[src/rtl/alu_seq.sv]
// Registered, handshaked ALU: ADD/XOR/SUB with {N,Z,C,V} flags, one operation in flight.
// Define ALU_MUL_EN to build op 11 as a WIDTH-cycle shift-add multiplier; otherwise op 11 reports op_err.
module alu_seq #(
    parameter int WIDTH = 16
) (
    input  logic             clk,
    input  logic             rst_n,
    input  logic             in_valid,
    output logic             in_ready,
    input  logic [WIDTH-1:0] ALU_in1,
    input  logic [WIDTH-1:0] ALU_in2,
    input  logic [1:0]       op,
    output logic             out_valid,
    input  logic             out_ready,
    output logic [WIDTH-1:0] ALU_out,
    output logic [3:0]       flags,
    output logic             op_err,
    output logic [1:0]       state_dbg
);

    // Handshake: a transfer happens on any rising edge where valid and ready are both high;
    // in_ready is high only in IDLE, out_valid only in DONE, and DONE outputs hold until out_ready.

    localparam int MSB = WIDTH - 1;

    typedef enum logic [1:0] {
        S_IDLE = 2'd0,
        S_EXEC = 2'd1,
        S_MUL  = 2'd2,
        S_DONE = 2'd3
    } state_t;

    state_t           state;
    logic [WIDTH-1:0] a_q;
    logic [WIDTH-1:0] b_q;
    logic [1:0]       op_q;

    logic [WIDTH:0]   sum;
    logic [WIDTH:0]   diff;
    logic [WIDTH-1:0] exec_res;
    logic             exec_c;
    logic             exec_v;
    logic             exec_err;
    logic [3:0]       exec_flags;

    assign state_dbg = state;

    assign sum  = {1'b0, a_q} + {1'b0, b_q};
    assign diff = {1'b0, a_q} + {1'b0, ~b_q} + (WIDTH+1)'(1);

    always_comb begin
        exec_res = '0;
        exec_c   = 1'b0;
        exec_v   = 1'b0;
        exec_err = 1'b0;
        case (op_q)
            2'b00: begin
                {exec_c, exec_res} = sum;
                exec_v = (a_q[MSB] == b_q[MSB]) && (sum[MSB] != a_q[MSB]);
            end
            2'b01: exec_res = a_q ^ b_q;
            2'b10: begin
                {exec_c, exec_res} = diff;
                exec_v = (a_q[MSB] != b_q[MSB]) && (diff[MSB] != a_q[MSB]);
            end
            default: exec_err = 1'b1;
        endcase
        // An unsupported op reports all-zero flags, so Z stays clear despite R=0.
        exec_flags = exec_err ? 4'b0000 : {exec_res[MSB], (exec_res == '0), exec_c, exec_v};
    end

`ifdef ALU_MUL_EN
    localparam int CNT_W = (WIDTH > 1) ? $clog2(WIDTH) : 1;
    localparam logic [CNT_W-1:0] LAST = CNT_W'(WIDTH - 1);

    logic [2*WIDTH-1:0] mcand;
    logic [2*WIDTH-1:0] acc;
    logic [2*WIDTH-1:0] acc_next;
    logic [WIDTH-1:0]   mplier;
    logic [CNT_W-1:0]   count;

    assign acc_next = acc + (mplier[0] ? mcand : '0);
`endif

    always_ff @(posedge clk or negedge rst_n) begin
        if (!rst_n) begin
            state     <= S_IDLE;
            in_ready  <= 1'b1;
            out_valid <= 1'b0;
            ALU_out   <= '0;
            flags     <= 4'b0000;
            op_err    <= 1'b0;
            a_q       <= '0;
            b_q       <= '0;
            op_q      <= 2'b00;
`ifdef ALU_MUL_EN
            mcand     <= '0;
            acc       <= '0;
            mplier    <= '0;
            count     <= '0;
`endif
        end else begin
            case (state)
                S_IDLE: begin
                    if (in_valid) begin
                        a_q      <= ALU_in1;
                        b_q      <= ALU_in2;
                        op_q     <= op;
                        in_ready <= 1'b0;
                        state    <= S_EXEC;
`ifdef ALU_MUL_EN
                        if (op == 2'b11) begin
                            state  <= S_MUL;
                            mcand  <= {{WIDTH{1'b0}}, ALU_in1};
                            mplier <= ALU_in2;
                            acc    <= '0;
                            count  <= '0;
                        end
`endif
                    end
                end
                S_EXEC: begin
                    ALU_out   <= exec_res;
                    flags     <= exec_flags;
                    op_err    <= exec_err;
                    out_valid <= 1'b1;
                    state     <= S_DONE;
                end
`ifdef ALU_MUL_EN
                S_MUL: begin
                    acc    <= acc_next;
                    mcand  <= mcand << 1;
                    mplier <= mplier >> 1;
                    count  <= count + CNT_W'(1);
                    // The final partial product is folded in combinationally so DONE follows the last iteration.
                    if (count == LAST) begin
                        ALU_out   <= acc_next[WIDTH-1:0];
                        flags     <= {acc_next[MSB], (acc_next[WIDTH-1:0] == '0),
                                      (acc_next[2*WIDTH-1:WIDTH] != '0), 1'b0};
                        op_err    <= 1'b0;
                        out_valid <= 1'b1;
                        state     <= S_DONE;
                    end
                end
`endif
                S_DONE: begin
                    if (out_ready) begin
                        out_valid <= 1'b0;
                        in_ready  <= 1'b1;
                        state     <= S_IDLE;
                    end
                end
                default: begin
                    in_ready  <= 1'b1;
                    out_valid <= 1'b0;
                    state     <= S_IDLE;
                end
            endcase
        end
    end

endmodule
[config.mk]
export PLATFORM = ihp-sg13g2
export DESIGN_NAME = alu_seq
export DESIGN_NICKNAME = d
export VERILOG_FILES = /design/src/rtl/alu_seq.sv
export SDC_FILE = /design/constraint.sdc
export NUM_CORES = 1
export LEC_CHECK = 0
export BUFFER_PORTS_ARGS = -buffer_cell sg13g2_buf_4
export CAP_MARGIN = 20
export CORE_AREA = 18 18 147 150
export CTS_CLUSTER_SIZE = 8
export DETAILED_ROUTE_END_ITERATION = 12
export DIE_AREA = 0 0 165 168
export PLACE_DENSITY = 0.7
export SYNTH_ARGS = -nofsm -noshare
export SYNTH_HDL_FRONTEND = slang
export SYNTH_SLANG_ARGS = --single-unit
[constraint.sdc]
create_clock -name clk -period 2.3 [get_ports clk]
set_clock_uncertainty 0.2 [all_clocks]
set_input_delay 0.46 -clock clk [delete_from_list [all_inputs] [get_ports clk]]
set_output_delay 0.46 -clock clk [all_outputs]
set_load 0.005 [all_outputs]
# After elaboration in Yosys (flattened, before gate mapping)
# Index checks and enable logic that the tools add are counted.
# W data, S select, Z words.
[word_totals] ff_bits=59 output_inout_bits=25 input_bits=38 word_cells=49
[classes] bitwise_logic=4 addsub=3 mux=13 reduce_logical=10 n_eq_ne=10
[op_table] operator="$pmux W16 S3" count=1
[op_table] operator="$add A16 B16 Y17" count=2
[op_table] operator="$add A17 B1 Y17 const B" count=1
[op_table] operator="$logic_not A16 Y1" count=1
[op_table] operator="$not A16 Y16" count=1
[op_table] operator="$xor A16 B16 Y16" count=1
[op_table] operator="$pmux W1 S3" count=2
[op_table] operator="$pmux W2 S3" count=1
[op_table] operator="$reduce_and A2 Y1" count=3
[op_table] operator="$eq A2 B1 Y1 const B" count=2
[op_table] operator="$eq A2 B2 Y1 const B" count=2
[op_table] operator="$logic_not A2 Y1" count=2
[op_table] operator="$mux W1" count=4
[op_table] operator="$mux W2" count=2
[op_table] operator="$mux W4" count=1
[op_table] operator="$ne A2 B2 Y1 const B" count=2
[op_table] operator="$pmux W1 S2" count=2
[op_table] operator="$ne A1 B1 Y1" count=3
[op_table] operator="$reduce_and A3 Y1" count=1
[op_table] operator="$reduce_or A3 Y1" count=1
[op_table] operator="$logic_and A1 B1 Y1" count=2
[op_table] operator="$not A1 Y1" count=2
[op_table] operator="$eq A1 B1 Y1" count=1

# Logic depth before layout (Yosys ltp)
# Gate-level depths: netlist of the first run.
[logic_depth] depth_word=7 ltp_mapped=13 ltp_nobuf=10

# Worst setup path after synthesis of the first run
# No wires, ideal clock.
[synth_path] kind="reg2reg" start="reg a_q[0]" end="reg ALU_out[15]" n_path_buf=1 setup_time_ns=0.120 t_arrival_ns=1.663 path_stages_with_launch=12 slack_ns=0.317 synth_period_minus_slack_ns=1.983 required_time_ns=1.980 path_cell_list="dfrbpq_1 buf_16 nand2b_2 a221oi_1 nor3_2 or4_1 a22oi_1 nor2_2 a221oi_1 o21ai_1 a221oi_1 mux2_1"
[synth_between] elab_chain_len=3 word_cells_on_any_way=4 classes_between="add/sub: 3; mux: 1"
[synth_rtl] element="start: declaration" line="34" rtl="logic [WIDTH-1:0] a_q;"
[synth_rtl] element="start signal: assignment" line="106" rtl="a_q <= ALU_in1;"
[synth_rtl] element="$add A16 B16 Y17" line="49" rtl="assign diff = {1'b0, a_q} + {1'b0, ~b_q} + (WIDTH+1)'(1);"
[synth_rtl] element="$add A17 B1 Y17" line="49"
[synth_rtl] element="$pmux W16 S3 *" line="56" rtl="case (op_q)"
[synth_rtl] element="end signal: assignment" line="123" rtl="ALU_out <= exec_res;"
[synth_rtl] element="end: declaration" line="15" rtl="output logic [WIDTH-1:0] ALU_out,"
# Mark *: on every way between the ends. The rest lies on a longest branch, timed or not.
# A chain may end at the register's enable or synchronous reset.

# Worst setup path after layout of the first run
[layout_path] start="reg a_q[2]" end="reg flags[2]"
[layout_between] elab_chain_len=5 word_cells_on_any_way=7 classes_between="add/sub: 3; mux: 2; bitwise: 1; reduce/logical: 1"
[layout_rtl] element="$add A16 B16 Y17" line="49"
[layout_rtl] element="$add A17 B1 Y17" line="49"
[layout_rtl] element="$pmux W16 S3 *" line="56"
[layout_rtl] element="$logic_not A16 Y1 *" line="69" rtl="exec_flags = exec_err ? 4'b0000 : {exec_res[MSB], (exec_res == '0), exec_c, exec_v};"
[layout_rtl] element="$mux W4 *" line="69"
[layout_rtl] element="end signal: assignment" line="124" rtl="flags <= exec_flags;"
[layout_rtl] element="end: declaration" line="16" rtl="output logic [3:0] flags,"
# Marks and branches as above.

==> results of run 1 <==
==> layout make-up <==
cell class | instances | area, sq um | area share [%]
Multi-Input combinational cell | 441 | 4550 | 47.9
Sequential cell | 58 | 2850 | 29.9
Timing Repair Buffer | 136 | 1490 | 15.7
Clock inverter | 6 | 32.7 | 0.343
Clock buffer | 17 | 392 | 4.12
Inverter | 36 | 198 | 2.08
==> metal layers <==
layer | up-vias | track usage, %
Metal5 | - | 0
Metal4 | 0 | 0.0482
Metal3 | 127 | 13.4
Metal2 | 1991 | 20.0
Metal1 | 2295 | -
==> layout by cell type, fill, tap and decap left out, types with 9 or more instances in the layout <==
cell      netlist  layout
nor2b_1        17      15
nor3_1         16      14
nor2_1         38      37
a21oi_1        35      34
a22oi_1        13      13
nor4_1         12      11
xnor2_1        10      10
nand3_1        21      21
buf_1          28      63
a221oi_1       18      18
inv_1          35      41
buf_4          13      64
dfrbpq_1       58      55
mux2_1         28      28
nand2b_1       17      17
and3_1          9       9
or2_1          11      11
buf_8           3      18
nand2_1        64      64
and2_1         18      18
o21ai_1        67      67
==> worst paths after layout <==
path	startpoint	end	slack, ns	cells past startpoint
min in group asynchronous	rst_n	a_q[4]	0.14	1
worst max register to register	a_q[2]	flags[2]	0.07	11
max in group asynchronous	rst_n	b_q[14]	1.23	3
worst max-delay path	a_q[2]	flags[2]	0.07	11
worst min-delay path	ALU_out[3]	ALU_out[3]	0.09	2
worst min register to register	ALU_out[3]	ALU_out[3]	0.09	2
==> registers in the layout (all words and copies together) (netlist names) <==
name / count
ALU_out: 16
flags: 3
state_dbg: 2
b_q: 16
in_ready: 1
op_q: 2
a_q: 16
out_valid: 1
op_err: 1
==> logic make-up (layout without fill, tap and decap cells) <==
family / Yosys count / count (layout) / synth area share [%]
AND/OR/NAND/NOR: 258 / 258 / 29.3
multiplexers: 29 / 29 / 6.53
flip-flops: 58 / 58 / 35.1
buffers and inverters: 84 / 195 / 9.06
XOR/XNOR: 13 / 13 / 2.33
AO/OA/AOI/OAI: 141 / 141 / 17.7
==> repair_timing <==
action                     in CTS  in global routing
gates resized for setup         1                 12
setup buffers                   3                 21
pin swaps                       2                 26
setup endpoints to repair       1                  4
==> metrics by stage <==
| step | std cells | setup slack, ns | hold WS [ns] | utilization [%] |
|---|---|---|---|---|
| CTS | 673 | 0.0177 | 0.0741 | 56.2 |
| floorplan | 583 | 0.317 | 0.0700 | - |
| detailed placement | 647 | -0.00267 | 0.0796 | 53.3 |
| finish | 694 | 0.0729 | 0.0851 | 57.6 |
| global placement | 647 | 0.0458 | 0.0740 | 53.3 |
| global route | 694 | -0.0480 | 0.0547 | 57.6 |
==> worst min-delay path: cells and delay by family, from the launching register on <==
family          cells  cell delay [ns]
simple gates        1             0.04
flops               1             0.18
compound gates      1             0.04
==> impl_metrics.py, run 1 <==
metrics = {
    "synthesis": {
        "synth_seq_cells": 58,
        "syn_inst": 583,
        "yosys.area.top_type": "dfrbpq_1",
        "synth_warnings": 1,
        "synthDistinctLibCells": 39,
        "syn_nets": 621,
        "avgSynthCellArea_sq_um": 13.9,
        "syn_area_sq_um": 8090,
        "synth_seq_area_share_pct": 35.1,
        "ys.flop_type": "dfrbpq_1",
        "synth_top_area_share_pct": 35.1,
        "yosysMostFrequentCell": "o21ai_1",
        "synth_area_leaders": "dfrbpq_1 35%, o21ai_1 7.5%, mux2_1 6.3%",
        "ys_top_cells_by_count": "67 x o21ai_1, 64 x nand2_1, 58 x dfrbpq_1",
    },
    "floorplanning": {
        "core_area_sq_um": 16500,
        "nWellTaps": 0,
        "row_count": 34,
        "num_io_pins": 63,
        "fp.dieW_um": 165,
        "start_util_pct": 48.9,
        "fp.dieH_um": 168,
        "dieArea_sq_um": 27700,
    },
    "run": {
        "maxCapViolCount": 0,
    },
    "drt": {
        "routed-wl-metal4_um": 584,
        "num_vias": 4413,
        "ant_nets": 0,
        "metal3_length_um": 7660,
        "viasPerCell": 6.36,
        "wl_per_cell_um": 24.2,
        "drc_errors": 0,
        "drt_pass1_iterations": 5,
        "finalWirelength_um": 16800,
        "drt-metal2-wl_um": 8560,
        "top_layer": "Metal4",
        "drtIter0Drc": 251,
    },
    "setup_path": {
        "arrival_ns": 2.22,
        "critPathRequiredTime_ns": 2.29,
        "cpMostUsedCell": "a221oi_1",
        "crit_family": "simple AND/OR/NAND/NOR gates",
        "slowest_stage": "a221oi_1",
        "worstSetupStartpointType": "register",
        "worst-setup-path-type": "reg2reg",
        "critPathMaxFanout": 5,
        "max_stage_delay_ns": 0.28,
        "end_kind": "register",
        "path_cells": "buf_1 -> a221oi_1 -> buf_2 -> nor3_2 -> nor4_1 -> nor4_2 -> a221oi_1 -> a221oi_1 -> and4_1 -> nand4_1 -> o21ai_1",
        "critical_path_buf_inv_count": 2,
    },
    "timing": {
        "tns_ns": 0,
        "finalCritPeriodShare_pct": 96.8,
        "relSlewSlack_pct": 87.4,
        "tightestPinTransition_ns": 0.316,
        "setup_viol": 0,
        "final_max_slew_viol_count": 0,
        "hold_viol": 0,
        "fin_crit_ns": 2.23,
        "max_freq_mhz": 449,
        "drv_fanout": 1,
    },
    "global_route": {
        "grt_max_degree": 17,
        "grtUsageTotal_pct": 8.20,
        "grt_pass1_wl_um": 26400,
        "grt_pass1_vias": 4246,
        "antenna_found_initial": 0,
        "grt.overflow.total": 0,
    },
    "cts": {
        "cts.sinks": 58,
        "clockBufferDepth": 2,
        "clk-insertion-delay-late_ns": 0.33,
        "cts_root_buffer": "buf_4",
        "numCtsBuffers": 17,
        "htreeDepth": 4,
        "hold_buffers": 0,
        "clk_pin_slew_ns": 0.03,
        "cts_tree": "done",
    },
    "place": {
        "dpl_cell_area_sq_um": 8820,
        "port_buffers": 62,
        "routabilityCongestion": 0.492,
        "hpwl_um": 13200,
    },
    "cells_and_area": {
        "fillCellCount": 920,
        "areaGrowthSynthToFinish_pct": 17.7,
        "stdcell_area_sq_um": 9510,
        "fin_nets": 728,
        "insertedDiodeCount": 0,
        "drive_above_1_share_pct": 16.1,
    },
    "run_status": {
        "failed_checks": "max-fanout violations",
        "status": "finished, violations left",
    },
    "hold_path": {
        "hold_path.class": "reg2reg",
    },
}
Power of run 1 is left out: the tool's default activity adds up to more than one toggle a clock period on the data nets, which glitch-free logic cannot reach.
==> inputs of run 2 (changes only) <==
==> config.mk (replaced) <==
export PLATFORM = ihp-sg13g2
export DESIGN_NAME = alu_seq
export DESIGN_NICKNAME = d
export VERILOG_FILES = /design/src/rtl/alu_seq.sv
export SDC_FILE = /design/constraint.sdc
export NUM_CORES = 1
export LEC_CHECK = 0
export ABC_AREA = 1
export BUFFER_PORTS_ARGS = -buffer_cell sg13g2_buf_4
export CAP_MARGIN = 20
export CORE_AREA = 18 18 133 136
export CTS_CLUSTER_SIZE = 8
export DETAILED_ROUTE_END_ITERATION = 12
export DIE_AREA = 0 0 151 154
export PLACE_DENSITY = 0.72
export SYNTH_ARGS = -nofsm -noshare
export SYNTH_HDL_FRONTEND = slang
export SYNTH_SLANG_ARGS = --single-unit
==> impl_metrics.py, run 2 <==
metrics = {
    "floorplanning": {
        "fp.dieW_um": 151,
        "fp.dieH_um": 154,
        "core_area_sq_um": 13000,
        "start_util_pct": 49.9,
        "dieArea_sq_um": 23300,
        "row_count": 30,
        "num_io_pins": 63,
        "nWellTaps": 0,
    },
    "timing": {
        "tns_ns": 0,
        "fin_crit_ns": 2.28,
        "relSlewSlack_pct": 86.7,
        "final_max_slew_viol_count": 0,
        "rsz0062_at_grt": "yes",
        "max_freq_mhz": 439,
        "finalCritPeriodShare_pct": 99.0,
        "hold_viol": 0,
        "tightestPinTransition_ns": 0.334,
        "drv_fanout": 1,
        "setup_viol": 0,
    },
    "drt": {
        "routed-wl-metal4_um": 208,
        "wl_per_cell_um": 21.2,
        "drt-metal2-wl_um": 6690,
        "metal3_length_um": 5370,
        "num_vias": 3169,
        "drtIter0Drc": 124,
        "drc_errors": 0,
        "ant_nets": 0,
        "drt_pass1_iterations": 5,
        "viasPerCell": 5.47,
        "finalWirelength_um": 12300,
    },
    "cells_and_area": {
        "fin_nets": 613,
        "reg_top3": "ALU_out x16, a_q x16, b_q x16",
        "fillCellCount": 685,
        "drive_above_1_share_pct": 23.5,
        "multi_input_area_sq_um": 3340,
        "insertedDiodeCount": 0,
        "final_cell_mix": "70 x nand2_1, 63 x buf_4, 57 x nor2_1, 55 x dfrbpq_1, 55 x inv_1",
        "areaGrowthSynthToFinish_pct": 26.2,
        "layout_commonest_cell": "nand2_1",
        "stdcell_count": 579,
        "regArea_sq_um": 2850,
    },
    "cts": {
        "htreeDepth": 4,
        "cts.sinks": 58,
        "clk_pin_slew_ns": 0.03,
        "clockBufferDepth": 2,
        "hold_buffers": 0,
        "cts_root_buffer": "buf_4",
        "cts_tree": "done",
        "clk-insertion-delay-late_ns": 0.33,
        "numCtsBuffers": 17,
    },
    "synthesis": {
        "yosysMostFrequentCell": "nand2_1",
        "syn_area_sq_um": 6500,
        "syn_nets": 490,
        "synth_seq_area_share_pct": 43.7,
        "synth_seq_cells": 58,
        "avgSynthCellArea_sq_um": 14.4,
        "synthDistinctLibCells": 28,
        "yosys.area.top_type": "dfrbpq_1",
        "synth_area_leaders": "dfrbpq_1 44%, mux2_1 8.9%, nand2_1 8.9%",
        "ys_top_cells_by_count": "80 x nand2_1, 61 x nor2_1, 58 x dfrbpq_1",
        "syn_inst": 452,
        "ys.flop_type": "dfrbpq_1",
        "synth_warnings": 1,
        "synth_top_area_share_pct": 43.7,
    },
    "place": {
        "placed_cells": 532,
        "port_buffers": 62,
        "routabilityCongestion": 0.513,
        "hpwl_um": 9660,
    },
    "run_status": {
        "status": "finished, violations left",
        "failed_checks": "max-fanout violations",
    },
    "global_route": {
        "grtUsageTotal_pct": 7.44,
        "grt.overflow.total": 0,
        "grt_pass1_vias": 3311,
        "antenna_found_initial": 0,
        "grt_pass1_wl_um": 19700,
        "grt_max_degree": 17,
    },
    "setup_path": {
        "critPathRequiredTime_ns": 2.31,
        "end_kind": "register",
        "arrival_ns": 2.29,
        "max_stage_delay_ns": 0.20,
        "worst-setup-path-type": "reg2reg",
        "cpMostUsedCell": "nand2_2",
        "slowest_stage": "dfrbpq_2",
        "worstSetupStartpointType": "register",
        "critPathMaxFanout": 4,
    },
    "hold_path": {
        "hold_path.class": "in2reg",
    },
    "run": {
        "maxCapViolCount": 0,
    },
}
## run 2: cell count changes in the layout (fill, tap and decap cells not counted), moves of 11 or more
cell / before / now
a22oi_1: 13 / 2
and2_1: 18 / 2
nor4_1: 11 / 0
nor2_1: 37 / 57
inv_1: 41 / 55
nand2_2: 1 / 29
buf_1: 63 / 50
or2_1: 11 / 0
o21ai_1: 67 / 18
nor3_1: 14 / 0
a221oi_1: 18 / 0
## run 2: kinds of logic after synthesis
group,count (synthesis),share of synthesized area [%]
flip-flops,58,43.7
AND/OR/NAND/NOR,221,28.2
AO/OA/AOI/OAI,57,8.54
XOR/XNOR,20,4.47
multiplexers,32,8.94
buffers and inverters,64,6.12
## run 2: cell type report
class / instances / area share [%]
inverter: 51 / 3.47
multi-input combinational: 330 / 40.7
timing repair buffer: 117 / 16.0
sequential: 58 / 34.7
clock buffer: 17 / 4.78
clock inverter: 6 / 0.398
## run 2: worst paths after layout
check / start / endpoint / slack [ns] / cells after the start
setup / recovery: b_q[1] / flags[2] / 0.02 / 29
hold / removal: out_ready / state_dbg[1] / 0.1 / 2
setup reg to reg: b_q[1] / flags[2] / 0.02 / 29
hold reg to reg: flags[0] / flags[0] / 0.1 / 2
max in group asynchronous: rst_n / a_q[11] / 1.22 / 3
min in group asynchronous: rst_n / b_q[1] / 0.14 / 1
## run 2: timing repair
action | CTS | global route
resized for setup | 1 | 21
pin swaps | 2 | 19
setup buffers | 8 | 16
setup endpoints to repair | 5 | 8
## run 2: critical path: cells and delay by family, from the launching register on
kind                      cells  cell delay (ns)
and+or+nand+nor              27             1.50
xor gates and xnor gates      2             0.26
DFF                           1             0.20
## run 2: metal layers
| metal | share of wire [%] | track usage (%) |
|---|---|---|
| Metal2 | 55 | 18.5 |
| Metal3 | 44 | 11.8 |
| Metal4 | 1.7 | 0.0384 |
| Metal5 | 0 | 0 |
## run 2: metrics by stage
stage	worst slack [ns]	utilization [%]	hold WS, ns	area (sq um)
after global routing	-0.214	63.0	0.0577	8200
after floorplan	0.228	-	0.0731	6500
final	0.0239	63.0	0.0956	8200
after detailed placement	-0.0641	57.8	0.0947	7520
after CTS	0.0203	61.5	0.0852	8000
after global placement	0.00871	57.8	0.0891	7520
Power of run 2 is left out for the same reason.
